==> src/rtl/ca_epoch_scheduler.sv <==
`default_nettype none
// ---------------------------------------------------------------------------
// Module  : ca_epoch_scheduler
// Brief   : Seed / run / migrate sequencer for a ring of 2D binary CA islands.
// Revision: 1.0  initial release
// ---------------------------------------------------------------------------
module ca_epoch_scheduler #(
  parameter int GenWidth   = 8,
  parameter int EpochWidth = 8
) (
  input  logic                  clk,
  input  logic                  rst,
  input  logic                  start,
  input  logic                  hold,
  input  logic                  abort,
  input  logic [GenWidth-1:0]   gens,
  input  logic [EpochWidth-1:0] epochs,
  output logic                  ca_load,
  output logic                  ca_ce,
  output logic                  migrate,
  output logic                  busy,
  output logic                  done,
  output logic [GenWidth-1:0]   gen,
  output logic [EpochWidth-1:0] epoch
);

  localparam logic [GenWidth-1:0]   c_GEN_ONE   = GenWidth'(1);
  localparam logic [EpochWidth-1:0] c_EPOCH_ONE = EpochWidth'(1);

  typedef enum logic [2:0] {
    S_IDLE    = 3'd0,
    S_SEED    = 3'd1,
    S_RUN     = 3'd2,
    S_MIGRATE = 3'd3,
    S_FINISH  = 3'd4
  } state_t;

  state_t                r_state;
  state_t                w_state_nxt;
  logic [GenWidth-1:0]   r_gen,   w_gen_nxt;
  logic [EpochWidth-1:0] r_epoch, w_epoch_nxt;
  logic [GenWidth-1:0]   r_gmax,  w_gmax_nxt;
  logic [EpochWidth-1:0] r_emax,  w_emax_nxt;
  logic                  r_load;
  logic                  r_mig;
  logic                  r_busy;
  logic                  r_done;
  logic                  r_run;

  always_comb begin
    w_state_nxt = r_state;
    w_gen_nxt   = r_gen;
    w_epoch_nxt = r_epoch;
    w_gmax_nxt  = r_gmax;
    w_emax_nxt  = r_emax;
    case (r_state)
      S_IDLE: begin
        w_gen_nxt   = '0;
        w_epoch_nxt = '0;
        if (start) begin
          // Stored as G-1 / E-1 so that a zero setting behaves as one.
          w_gmax_nxt  = (gens == '0)   ? '0 : gens - c_GEN_ONE;
          w_emax_nxt  = (epochs == '0) ? '0 : epochs - c_EPOCH_ONE;
          w_state_nxt = S_SEED;
        end
      end
      S_SEED: begin
        w_state_nxt = S_RUN;
      end
      S_RUN: begin
        if (!hold) begin
          if (r_gen == r_gmax) begin
            w_state_nxt = (r_epoch == r_emax) ? S_FINISH : S_MIGRATE;
          end else begin
            w_gen_nxt = r_gen + c_GEN_ONE;
          end
        end
      end
      S_MIGRATE: begin
        w_gen_nxt   = '0;
        w_epoch_nxt = r_epoch + c_EPOCH_ONE;
        w_state_nxt = S_RUN;
      end
      S_FINISH: begin
        w_gen_nxt   = '0;
        w_epoch_nxt = '0;
        w_state_nxt = S_IDLE;
      end
      default: begin
        w_gen_nxt   = '0;
        w_epoch_nxt = '0;
        w_state_nxt = S_IDLE;
      end
    endcase
    if (abort && (r_state != S_IDLE)) begin
      w_gen_nxt   = '0;
      w_epoch_nxt = '0;
      w_state_nxt = S_IDLE;
    end
  end

  // Strobes are decoded from the next state so they appear registered.
  always_ff @(posedge clk or posedge rst) begin
    if (rst) begin
      r_state <= S_IDLE;
      r_gen   <= '0;
      r_epoch <= '0;
      r_gmax  <= '0;
      r_emax  <= '0;
      r_load  <= 1'b0;
      r_mig   <= 1'b0;
      r_busy  <= 1'b0;
      r_done  <= 1'b0;
      r_run   <= 1'b0;
    end else begin
      r_state <= w_state_nxt;
      r_gen   <= w_gen_nxt;
      r_epoch <= w_epoch_nxt;
      r_gmax  <= w_gmax_nxt;
      r_emax  <= w_emax_nxt;
      r_load  <= (w_state_nxt == S_SEED) || (w_state_nxt == S_MIGRATE);
      r_mig   <= (w_state_nxt == S_MIGRATE);
      r_busy  <= (w_state_nxt != S_IDLE);
      r_done  <= (w_state_nxt == S_FINISH);
      r_run   <= (w_state_nxt == S_RUN);
    end
  end

  // hold gates the enable in the same cycle it is presented.
  assign ca_ce   = r_run & ~hold;
  assign ca_load = r_load;
  assign migrate = r_mig;
  assign busy    = r_busy;
  assign done    = r_done;
  assign gen     = r_gen;
  assign epoch   = r_epoch;

endmodule
`default_nettype wire
==> config.mk <==
export PLATFORM = asap7
export DESIGN_NAME = ca_epoch_scheduler
export DESIGN_NICKNAME = d
export VERILOG_FILES = /design/src/rtl/ca_epoch_scheduler.sv
export SDC_FILE = /design/constraint.sdc
export NUM_CORES = 1
export LEC_CHECK = 0
export ABC_AREA = 1
export BUFFER_PORTS_ARGS = -buffer_cell BUFx3_ASAP7_75t_R
export CORE_MARGIN = 0.75
export CORE_UTILIZATION = 50
export CORNER = TC
export CTS_BUF_LIST = BUFx8_ASAP7_75t_R
export CTS_CLUSTER_SIZE = 30
export DETAILED_ROUTE_END_ITERATION = 12
export PLACE_DENSITY = 0.73
export SLEW_MARGIN = 20
export SYNTH_ARGS = -nofsm -noshare
export SYNTH_HDL_FRONTEND = slang
export SYNTH_SLANG_ARGS = --single-unit
==> constraint.sdc <==
# times in ps, capacitances in fF
create_clock -name clk -period 360 [get_ports clk]
set_input_delay 18 -clock clk [delete_from_list [all_inputs] [get_ports clk]]
set_output_delay 18 -clock clk [all_outputs]
set_load 2 [all_outputs]
==> reports/summary.txt, run 1 <==
drt pass-1 iters: 4
Hold WS: 2.264 ps
mapped cell area: 38.08 sq um
R2R cell count: 8
drt initial violations: 47
Async SR Flop Fraction: 1.000
final setup violation count: 0
Design Power: 624.1 uW
post-synthesis adder-cell area fraction: 0
Reg power frac: 0.321
top cell type's share of synthesized area: 0.3783
Cell variety after synth: 31
Hold EP: r_gmax[6]
Die W: 10.23 microns
Slew HR: 0.6578
Slew Limit Fails: 0
Cell Rows: 32
Die H: 10.23 microns
Clock power frac: 0.160
CP required: 386 ps
Final Instance Area: 46.15 sq um
Post-Syn Area per Cell: 0.1360 sq um
Compound-Gate Fraction of Synth Area: 0.1922
Remaining Overflow, GRT: 0
P&R area growth vs syn: 21.17%
Final min period: 305.7 ps
Worst Setup SP: ca_load
Power Density: 13,530 nW/um^2
pre-CTS setup slack: 58.61 ps
Synth Register Bits: 38
residual DRC count: 0
Clock transition at path regs: 15 ps
FF-to-FF End: gen[1]
worst-case clock buffer depth: 2
RSZ-0062 raised after global routing: false
number of CTS-inserted buffers: 5
number of I/O port buffers: 41
number of diodes: 0
Crit Path Class: flop to flop
post-route ant nets: 0
# placed instances: 418
CORE AREA: 75.12 sq um
Via density: 5.895
endpoint class of the critical path: flop
status: completed
prevailing post-synth register cell: DFFASRHQNx1
die area: 104.6 sq um
Core Util, Final: 0.6143
first-pass GRT wire length: 1041 microns
Gate power share: 0.519
Vias: 2,529
hold depth: 4
Startpoint Class: flop
clk sinks: 38
largest cells by area after synthesis: DFFASRHQNx1 (38%), XOR2x2 (8.8%), NAND2x1 (8.0%)
VDD IR max: 3.673 mV
fin cells: 429
skew final: 1.935 ps
Worst-Margin Slew: 109.5 ps
placed cell areas: 44.78 sq um
layout cell share with drive strength beyond 1: 0.2932
starting density of the core: 0.5070
gpl congestion: 0.6053
switching power total: 256.6 uW
setup ws final: 54.33 ps
HP Start: gens[7]
WL per Instance: 1.445 microns
largest family of logic cells by synthesized area: simple AND/OR/NAND/NOR gates
Storage cell area: 14.41 sq um
Ys Warns: 1
XOR/XNOR Fraction of Synth Area: 0.1221
switching share of power: 0.4111
most common cell in the synthesized netlist: INVx1
vias in the first global route: 2,442
largest net degree at the start of global routing: 39
Tcrit/Tclk final: 0.8491
I/O Pins: 42
Simple-Gate Fraction of Synth Area: 0.2351
Worst EP arrival: 332 ps
clock latency on the worst-skew pair: 47 ps
# fillers: 423
Achievable Freq: 3272 MHz
fin nets: 385
Max Cap Violations: 0
r2r startpoint: ca_load
Leak: 32.95 nW
Root Buffer Master: BUFx8
global router's overall resource usage: 0.07849
crit-path max FO: 11
drt total wl: 620 microns
reg-to-reg setup timing slack: 54 ps
Multi-input gate area: 20.92 sq um
post-synthesis sequential area ratio: 0.3783
Hold Vio Cnt, Final: 0
Commonest cells post-synth: INVx1 (39), DFFASRHQNx1 (38), NAND2x1 (35), NOR2x1 (30), XOR2x2 (21)
CTS tree: built
Synth area leader: DFFASRHQNx1
TNS Setup: 0 ps
H-tree depth: 2
cell count after synthesis: 280
Int Power: 367.5 uW
Hold Path Class: input port to flop
HPWL Detailed: 515.6 microns
Post-CTS Resized: 0
## per-layer routing
metal / up-vias / routed length [microns] / GRT usage
M1: 1027 / - / -
M2: 1364 / 258 / 0.1894
M3: 112 / 293 / 0.1524
M4: 26 / 51 / 0.02165
M5: 0 / 16 / 0.02005
M6: 0 / 0 / 0
M7: - / 0 / 0
## registers in the layout, summed over array words and instances, names as in the netlist
signal / cells
epoch: 8
gen: 8
r_emax: 8
r_gmax: 8
busy: 1
ca_load: 1
done: 1
migrate: 1
r_run: 1
r_state: 1
## cells by family (layout without fill, tap and decap cells)
| logic type | after synthesis | count (layout) |
|---|---|---|
| xor+xnor | 29 | 29 |
| simple gates | 98 | 98 |
| compound gates | 63 | 63 |
| flops | 38 | 38 |
| buf+inv | 51 | 99 |
| other cells | 1 | 38 |
## placed cells by master, fill, tap and decap left out, drive strengths merged, types with 3 or more instances in the layout
| cell type | count |
|---|---|
| INV | 45 |
| OAI22 | 13 |
| DFFASRHQN | 38 |
| TIEHI | 38 |
| XOR2 | 21 |
| NOR2 | 30 |
| OAI21 | 16 |
| BUF | 54 |
| OA21 | 4 |
| NAND2 | 38 |
| OR4 | 3 |
| AO21 | 14 |
| XNOR2 | 8 |
| AND3 | 9 |
| AO32 | 3 |
| AOI21 | 9 |
| AO22 | 3 |
| AND2 | 8 |
| OR3 | 7 |
## cell type report
| class | instances | share of cell area |
|---|---|---|
| Multi-Input combinational cell | 190 | 0.4534 |
| Inverter | 43 | 0.04297 |
| Tap cell | 64 | 0.04044 |
| Clock inverter | 2 | 0.002212 |
| Timing Repair Buffer | 48 | 0.09005 |
| Clock buffer | 6 | 0.02275 |
| Tie cell | 38 | 0.03602 |
| Sequential cell | 38 | 0.3122 |
## repair_timing
item | 4_1_cts | 5_1_grt
hold buffers | 3 | 0
endpoints found under the hold margin | 3 | 0
setup buffers | 0 | 0
## how the worst max path moves through the flow
stage              to  slack (ps)  depth (start not counted)
5_1_grt        gen[1]          48                          8
6_report       gen[1]          54                          8
4_1_cts        gen[1]          59                          8
3_3_place_gp   gen[3]          63                          8
2_1_floorplan  gen[2]          77                          9
3_5_place_dp   gen[3]          59                          8
## power groups by stage
stage	registers [mW]	logic [mW]	clock network (mW)
2_1_floorplan	0.193	0.291	0
3_3_place_gp	0.202	0.321	0
3_5_place_dp	0.203	0.324	0
4_1_cts	0.201	0.325	0.101
5_1_grt	0.205	0.340	0.105
6_report	0.201	0.324	0.0998
## critical path, cell delays in order (launching register included)
cell and delay, ps:
DFFASRHQNx1 81, NAND2x1 27, NOR2x1 30, AO21x1 38
NAND2x2 21, INVx4 18, NAND2x2 37, NAND2x1 19
OAI21x1 11
No activity file was read; power rests on OpenSTA's default activity.
==> run 2, diff against run 1 <==
PLACE_DENSITY = 0.75   (was 0.73)
clock period = 250 ps   (was 360 ps; I/O delays follow)
==> run 2 against run 1 <==
Compared with the run above: the flow now finishes with violations (negative hold slack, negative setup slack); non-clock buffer count increased by 62; routed wire length grew 15%; power increased by 80%; utilization grew 9.5 points; final cell count up 15%; global-route usage is 0.86 points higher; hold slack got worse by 5.5 ps; critical path depth stayed put; clock power up 50%; via count rose by 16%; critical path type unchanged; highest routed layer unchanged.
==> reports/summary.txt, run 2 (synthesis gave the netlist of run 1 again) <==
M2 usage: 0.1934 (+0.004008)
Die W: 10.23 microns (unchanged)
Tcrit/Tclk final: 1.055 (+0.2057)
Gate power share: 0.625 (+0.106)
Power Density: 21,080 nW/um^2 (+56%)
P&R area growth vs syn: 39.82%
Clock transition at path regs: 19 ps (+3 ps)
Hold Vio Cnt, Final: 11 (+11)
leading cell types in the layout, fill and taps excluded: BUFx3 (92), DFFASRHQNx1 (38), TIEHIx1 (38)
number of diodes: 0 (unchanged)
Die H: 10.23 microns (unchanged)
Top Usage Layer GRT: M2
VDD IR max: 6.045 mV (+65%)
Slew HR: 0.6233 (-0.03442)
Multi-input gate area: 21.71 sq um (+3.8%)
post-route ant nets: 0 (unchanged)
Remaining Overflow, GRT: 0 (unchanged)
switching power total: 436.1 uW (+70%)
HPWL Detailed: 554.8 microns (+7.6%)
vias in the first global route: 2,712 (+11%)
Worst EP arrival: 293 ps (-39 ps)
most common cell after layout, fill and taps aside: BUFx3
CORE AREA: 75.12 sq um (unchanged)
Reg power frac: 0.242 (-0.079)
Hold Path Class: input port to asynchronous set/reset pin
Slew Limit Fails: 0 (unchanged)
Achievable Freq: 3792 MHz (+16%)
H-tree depth: 2 (unchanged)
clock latency on the worst-skew pair: 49 ps (+2 ps)
endpoint class of the critical path: flop
Hold WS: -3.259 ps (-5.523 ps)
# fillers: 390 (-7.8%)
number of CTS-inserted buffers: 5 (unchanged)
Max Cap Violations: 0 (unchanged)
Cell Rows: 32 (unchanged)
gpl congestion: 0.6114 (+1.0%)
Final min period: 263.7 ps (-41.97 ps)
failing checks: negative hold slack, negative setup slack
starting density of the core: 0.5070 (unchanged)
Via density: 5.953 (+0.99%)
number of I/O port buffers: 41 (unchanged)
first-pass GRT wire length: 1139 microns (+9.4%)
final setup violation count: 19 (+19)
global router's overall resource usage: 0.08710 (+0.008619)
Worst-Margin Slew: 120.5 ps (+11.01 ps)
M4 Use GR: 0.02285 (+0.001203)
Clock power frac: 0.133 (-0.027)
M3 usage: 0.1829 (+0.03054)
CP required: 280 ps (-107 ps)
worst-case clock buffer depth: 2 (unchanged)
Startpoint Class: flop
fin nets: 448 (+16%)
Vias: 2,929 (+16%)
status: finished, violations left
Design Power: 1.123 mW (+80%)
drt total wl: 714 microns (+15%)
CTS tree: built
crit-path max FO: 5 (-6)
layout cell share with drive strength beyond 1: 0.4299 (+0.1368)
pre-CTS setup slack: -16.77 ps (-75.38 ps)
RSZ-0062 raised after global routing: true
drt pass-1 iters: 4 (unchanged)
I/O Pins: 42 (unchanged)
die area: 104.6 sq um (unchanged)
WL per Instance: 1.451 microns (+0.42%)
drt initial violations: 32 (-32%)
setup ws final: -13.70 ps (-68.03 ps)
switching share of power: 0.3885 (-0.02257)
skew final: 3.868 ps (+1.933 ps)
largest net degree at the start of global routing: 39 (unchanged)
Crit Path Class: flop to flop
Leak: 44.78 nW (+36%)
Int Power: 686.4 uW (+87%)
Root Buffer Master: BUFx8
residual DRC count: 0 (unchanged)
Storage cell area: 14.41 sq um (unchanged)
clk sinks: 38 (unchanged)
-- run 2: repair_timing --
| action | CTS | global route |
|---|---|---|
| endpoints found under the hold margin | 4 | 1 |
| setup endpoints to repair | 14 | 25 |
| hold buffers | 5 | 1 |
| resized for setup | 10 | 16 |
| pin swaps | 14 | 16 |
| cloned | 1 | 0 |
| setup buffers | 7 | 10 |
-- run 2: per-stage QoR --
step / std cells / setup TNS, ps / instance area (sq um) / hold slack, ps / utilization
6_report: 492 / -145.8 / 53.25 / -3.259 / 0.7089
3_5_place_dp: 460 / -124.8 / 48.87 / 38.99 / 0.6506
2_1_floorplan: 317 / -416.1 / 39.75 / 21.41 / -
5_1_grt: 492 / -267.4 / 53.25 / 1.687 / 0.7089
4_1_cts: 481 / -82.80 / 51.63 / 0.03614 / 0.6873
3_3_place_gp: 460 / -52.55 / 48.87 / 38.74 / 0.6506
-- run 2: worst paths after layout --
| kind | startpoint | endpoint | slack, ps | depth (start not counted) |
|---|---|---|---|---|
| setup / recovery | done | gen[3] | -14 | 8 |
| hold / removal | rst | gen[1] | -3 | 3 |
| setup reg to reg | done | gen[3] | -14 | 8 |
| hold reg to reg | r_emax[5] | r_emax[5] | 60 | 1 |
| max in group asynchronous | rst | gen[7] | 217 | 3 |
| min in group clk | epochs[1] | r_emax[1] | 0.3 | 4 |
-- run 2: power by group through the flow --
stage	logic (mW)	clock network (mW)	registers, mW
after global placement	0.606	0	0.274
after global routing	0.732	0.155	0.275
after CTS	0.663	0.150	0.272
after floorplan	0.421	0	0.278
final	0.701	0.150	0.271
after detailed placement	0.614	0	0.275
-- run 2: final cells by class --
cell class                      count  area share
Clock buffer                        6     0.01972
Tap cell                           64     0.03505
Tie cell                           38     0.03122
Clock inverter                      2    0.002738
Timing Repair Buffer              110      0.1944
Inverter                           43     0.03861
Sequential cell                    38      0.2705
Multi-Input combinational cell    191      0.4077
-- run 2: critical path, cell delays in order, from the launching register on --
cell	delay [ps]
DFFASRHQNx1	69
INVx2	19
OR3x2	49
NAND2x2	19
NAND2x2	15
INVx4	16
NAND2x2	17
BUFx3	24
OAI21x1	12
-- run 2: metal layers --
layer | wire length, microns | vias up
M4 | 65 | 27
M1 | - | 1153
M7 | 0 | -
M2 | 267 | 1600
M6 | 0 | 0
M5 | 20 | 0
M3 | 360 | 149
==> run 3, diff against run 2 <==
REMOVE_ABC_BUFFERS = 1   (was unset)
==> run 3 against run 2 <==
Compared with the run above: the run ends with negative setup slack unresolved; sequential share of layout area is 0.82 points higher; worst setup slack better by 2.1 ps; via count is 2.5% lower; die area stayed put; critical endpoint is now gen[0].
==> reports/summary.txt, run 3 (synthesis gave the netlist of run 1 again) <==
CP Buf/Inv Count: 1 (-2)
clk sinks: 38 (unchanged)
clock latency on the worst-skew pair: 48 ps (-2 ps)
number of diodes: 0 (unchanged)
Leak: 42.15 nW (-5.9%)
Storage cell area: 14.41 sq um (unchanged)
Tcrit/Tclk final: 1.046 (-0.008588)
Crit Path Class: flop to flop
drt initial violations: 32 (unchanged)
VDD IR max: 5.206 mV (-14%)
I/O Pins: 42 (unchanged)
wl on M2: 256 microns (-4.1%)
RSZ-0062 raised after global routing: true
pre-CTS setup slack: -16.58 ps (+0.1912 ps)
leading cell types in the layout, fill and taps excluded: BUFx3 (95), INVx1 (40), DFFASRHQNx1 (38), TIEHIx1 (38), NAND2x1 (35)
H-tree depth: 2 (unchanged)
Final Instance Area: 51.69 sq um (-2.9%)
critical path's slowest cell: DFFASRHQNx1
HPWL Detailed: 565 microns (+1.8%)
critical path's top delay family: compound AO/OA/AOI/OAI gates
Via density: 5.855 (-1.7%)
Die H: 10.23 microns (unchanged)
most common cell after layout, fill and taps aside: BUFx3
Core Util, Final: 0.6881 (-0.02077)
Multi-input gate area: 21.24 sq um (-2.1%)
Max Cap Violations: 0 (unchanged)
M3 WL: 374 microns (+3.9%)
failing checks: negative setup slack
placed cell areas: 49.24 sq um (+0.75%)
Vias: 2,857 (-2.5%)
P&R area growth vs syn: 35.72%
gpl congestion: 0.5581 (-8.7%)
Remaining Overflow, GRT: 0 (unchanged)
Root Buffer Master: BUFx8
die area: 104.6 sq um (unchanged)
Hold Path Class: input port to asynchronous set/reset pin
CTS tree: built
CORE AREA: 75.12 sq um (unchanged)
skew final: 2.468 ps (-1.400 ps)
Die W: 10.23 microns (unchanged)
Cell Rows: 32 (unchanged)
Power Density: 20,520 nW/um^2 (-2.6%)
Worst EP arrival: 293 ps (about the same)
drt total wl: 708 microns (-0.84%)
Hold Vio Cnt, Final: 0 (-11)
WL M4: 54 microns (-17%)
Achievable Freq: 3823 MHz (+0.82%)
CP required: 281 ps (about the same)
Startpoint Class: flop
starting density of the core: 0.5070 (unchanged)
endpoint class of the critical path: flop
drt pass-1 iters: 2 (-2)
global router's overall resource usage: 0.08974 (+0.002635)
number of CTS-inserted buffers: 5 (unchanged)
Slew HR: 0.6317 (+0.008379)
final setup violation count: 26 (+7)
post-route ant nets: 0 (unchanged)
critical path's largest stage delay: 73 ps (+5 ps)
largest net degree at the start of global routing: 39 (unchanged)
crit-path max FO: 4 (-1)
WL per Instance: 1.451 microns (about the same)
Final min period: 261.5 ps (-2.147 ps)
Hold WS: 1.674 ps (+4.932 ps)
fin nets: 444 (-0.89%)
Clock transition at path regs: 16 ps (-3 ps)
Slew Limit Fails: 0 (unchanged)
Worst-Margin Slew: 117.8 ps (-2.681 ps)
vias in the first global route: 2,787 (+2.8%)
worst-case clock buffer depth: 2 (unchanged)
# fillers: 398 (+2.1%)
TNS Setup: -129.9 ps (+15.86 ps)
layout cell share with drive strength beyond 1: 0.4009 (-0.02896)
number of I/O port buffers: 41 (unchanged)
worst-path cell chain: XNOR2x2, NAND2x1, NOR2x1, AO21x2, BUFx6f, AOI21x1, OA21x2
first-pass GRT wire length: 1193 microns (+4.7%)
setup ws final: -11.55 ps (+2.147 ps)
residual DRC count: 0 (unchanged)
status: finished, violations left
==> run 3: cell types whose count changed in the layout (fill, tap and decap cells not counted), sizes merged <==
cell  before  now
INV       45   46
BUF      116  111
==> run 3: repair_timing <==
action | 4_1_cts | 5_1_grt
setup buffers | 4 | 2
gates resized for setup | 4 | 4
hold buffers | 5 | 1
endpoints found under the hold margin | 4 | 1
cloned | 1 | 0
endpoints found under the setup margin | 18 | 35
pin swaps | 11 | 16
==> run 3: path summary, 6_finish.rpt <==
kind                       startpoint        end  slack [ps]  depth (start not counted)
max in group asynchronous         rst     gen[5]         219                          3
max reg2reg                    gen[1]     gen[0]         -12                          7
min reg2reg                 r_emax[7]  r_emax[7]          60                          1
min in group clk              gens[2]  r_gmax[2]           2                          4
max                            gen[1]     gen[0]         -12                          7
min                               rst  r_gmax[6]           2                          3
==> run 3: area by class of cell <==
| cell class | instances | area share |
|---|---|---|
| inverters | 43 | 0.03865 |
| clock inverters | 3 | 0.003103 |
| flip-flops and latches | 38 | 0.2787 |
| repair buffers | 106 | 0.1834 |
| tie cells | 38 | 0.03216 |
| multi-input cells | 191 | 0.4110 |
| clock buffers | 5 | 0.01693 |
| well taps | 64 | 0.03611 |
==> run 3: worst register-to-register path, stage delays in order (launching register included) <==
cell,delay [ps]
DFFASRHQNx1,73
XNOR2x2,44
NAND2x1,15
NOR2x1,15
AO21x2,38
BUFx6f,23
AOI21x1,15
OA21x2,24
==> run 3: power by group <==
part	leakage (nW)	internal, mW	switching (mW)
registers	5.97	0.223	0.0485
logic	34.9	0.352	0.306
clock network	1.32	0.0711	0.0606
total	42.1	0.646	0.415
==> run 3: stage by stage <==
| stage | power (mW) | cells |
|---|---|---|
| after CTS | 1.046 | 485 |
| after global placement | 0.8792 | 467 |
| final | 1.061 | 488 |
| after global routing | 1.105 | 488 |
| after detailed placement | 0.8859 | 467 |
| after floorplan | 0.6863 | 309 |
==> run 3: metal layers <==
metal  track usage  up-vias  share of wire
M2          0.1946     1538           0.36
M1               -     1145              -
M5         0.02297        0          0.030
M3          0.1940      141           0.53
M4         0.02285       33          0.076
M7               0        -              0
M6               0        0              0
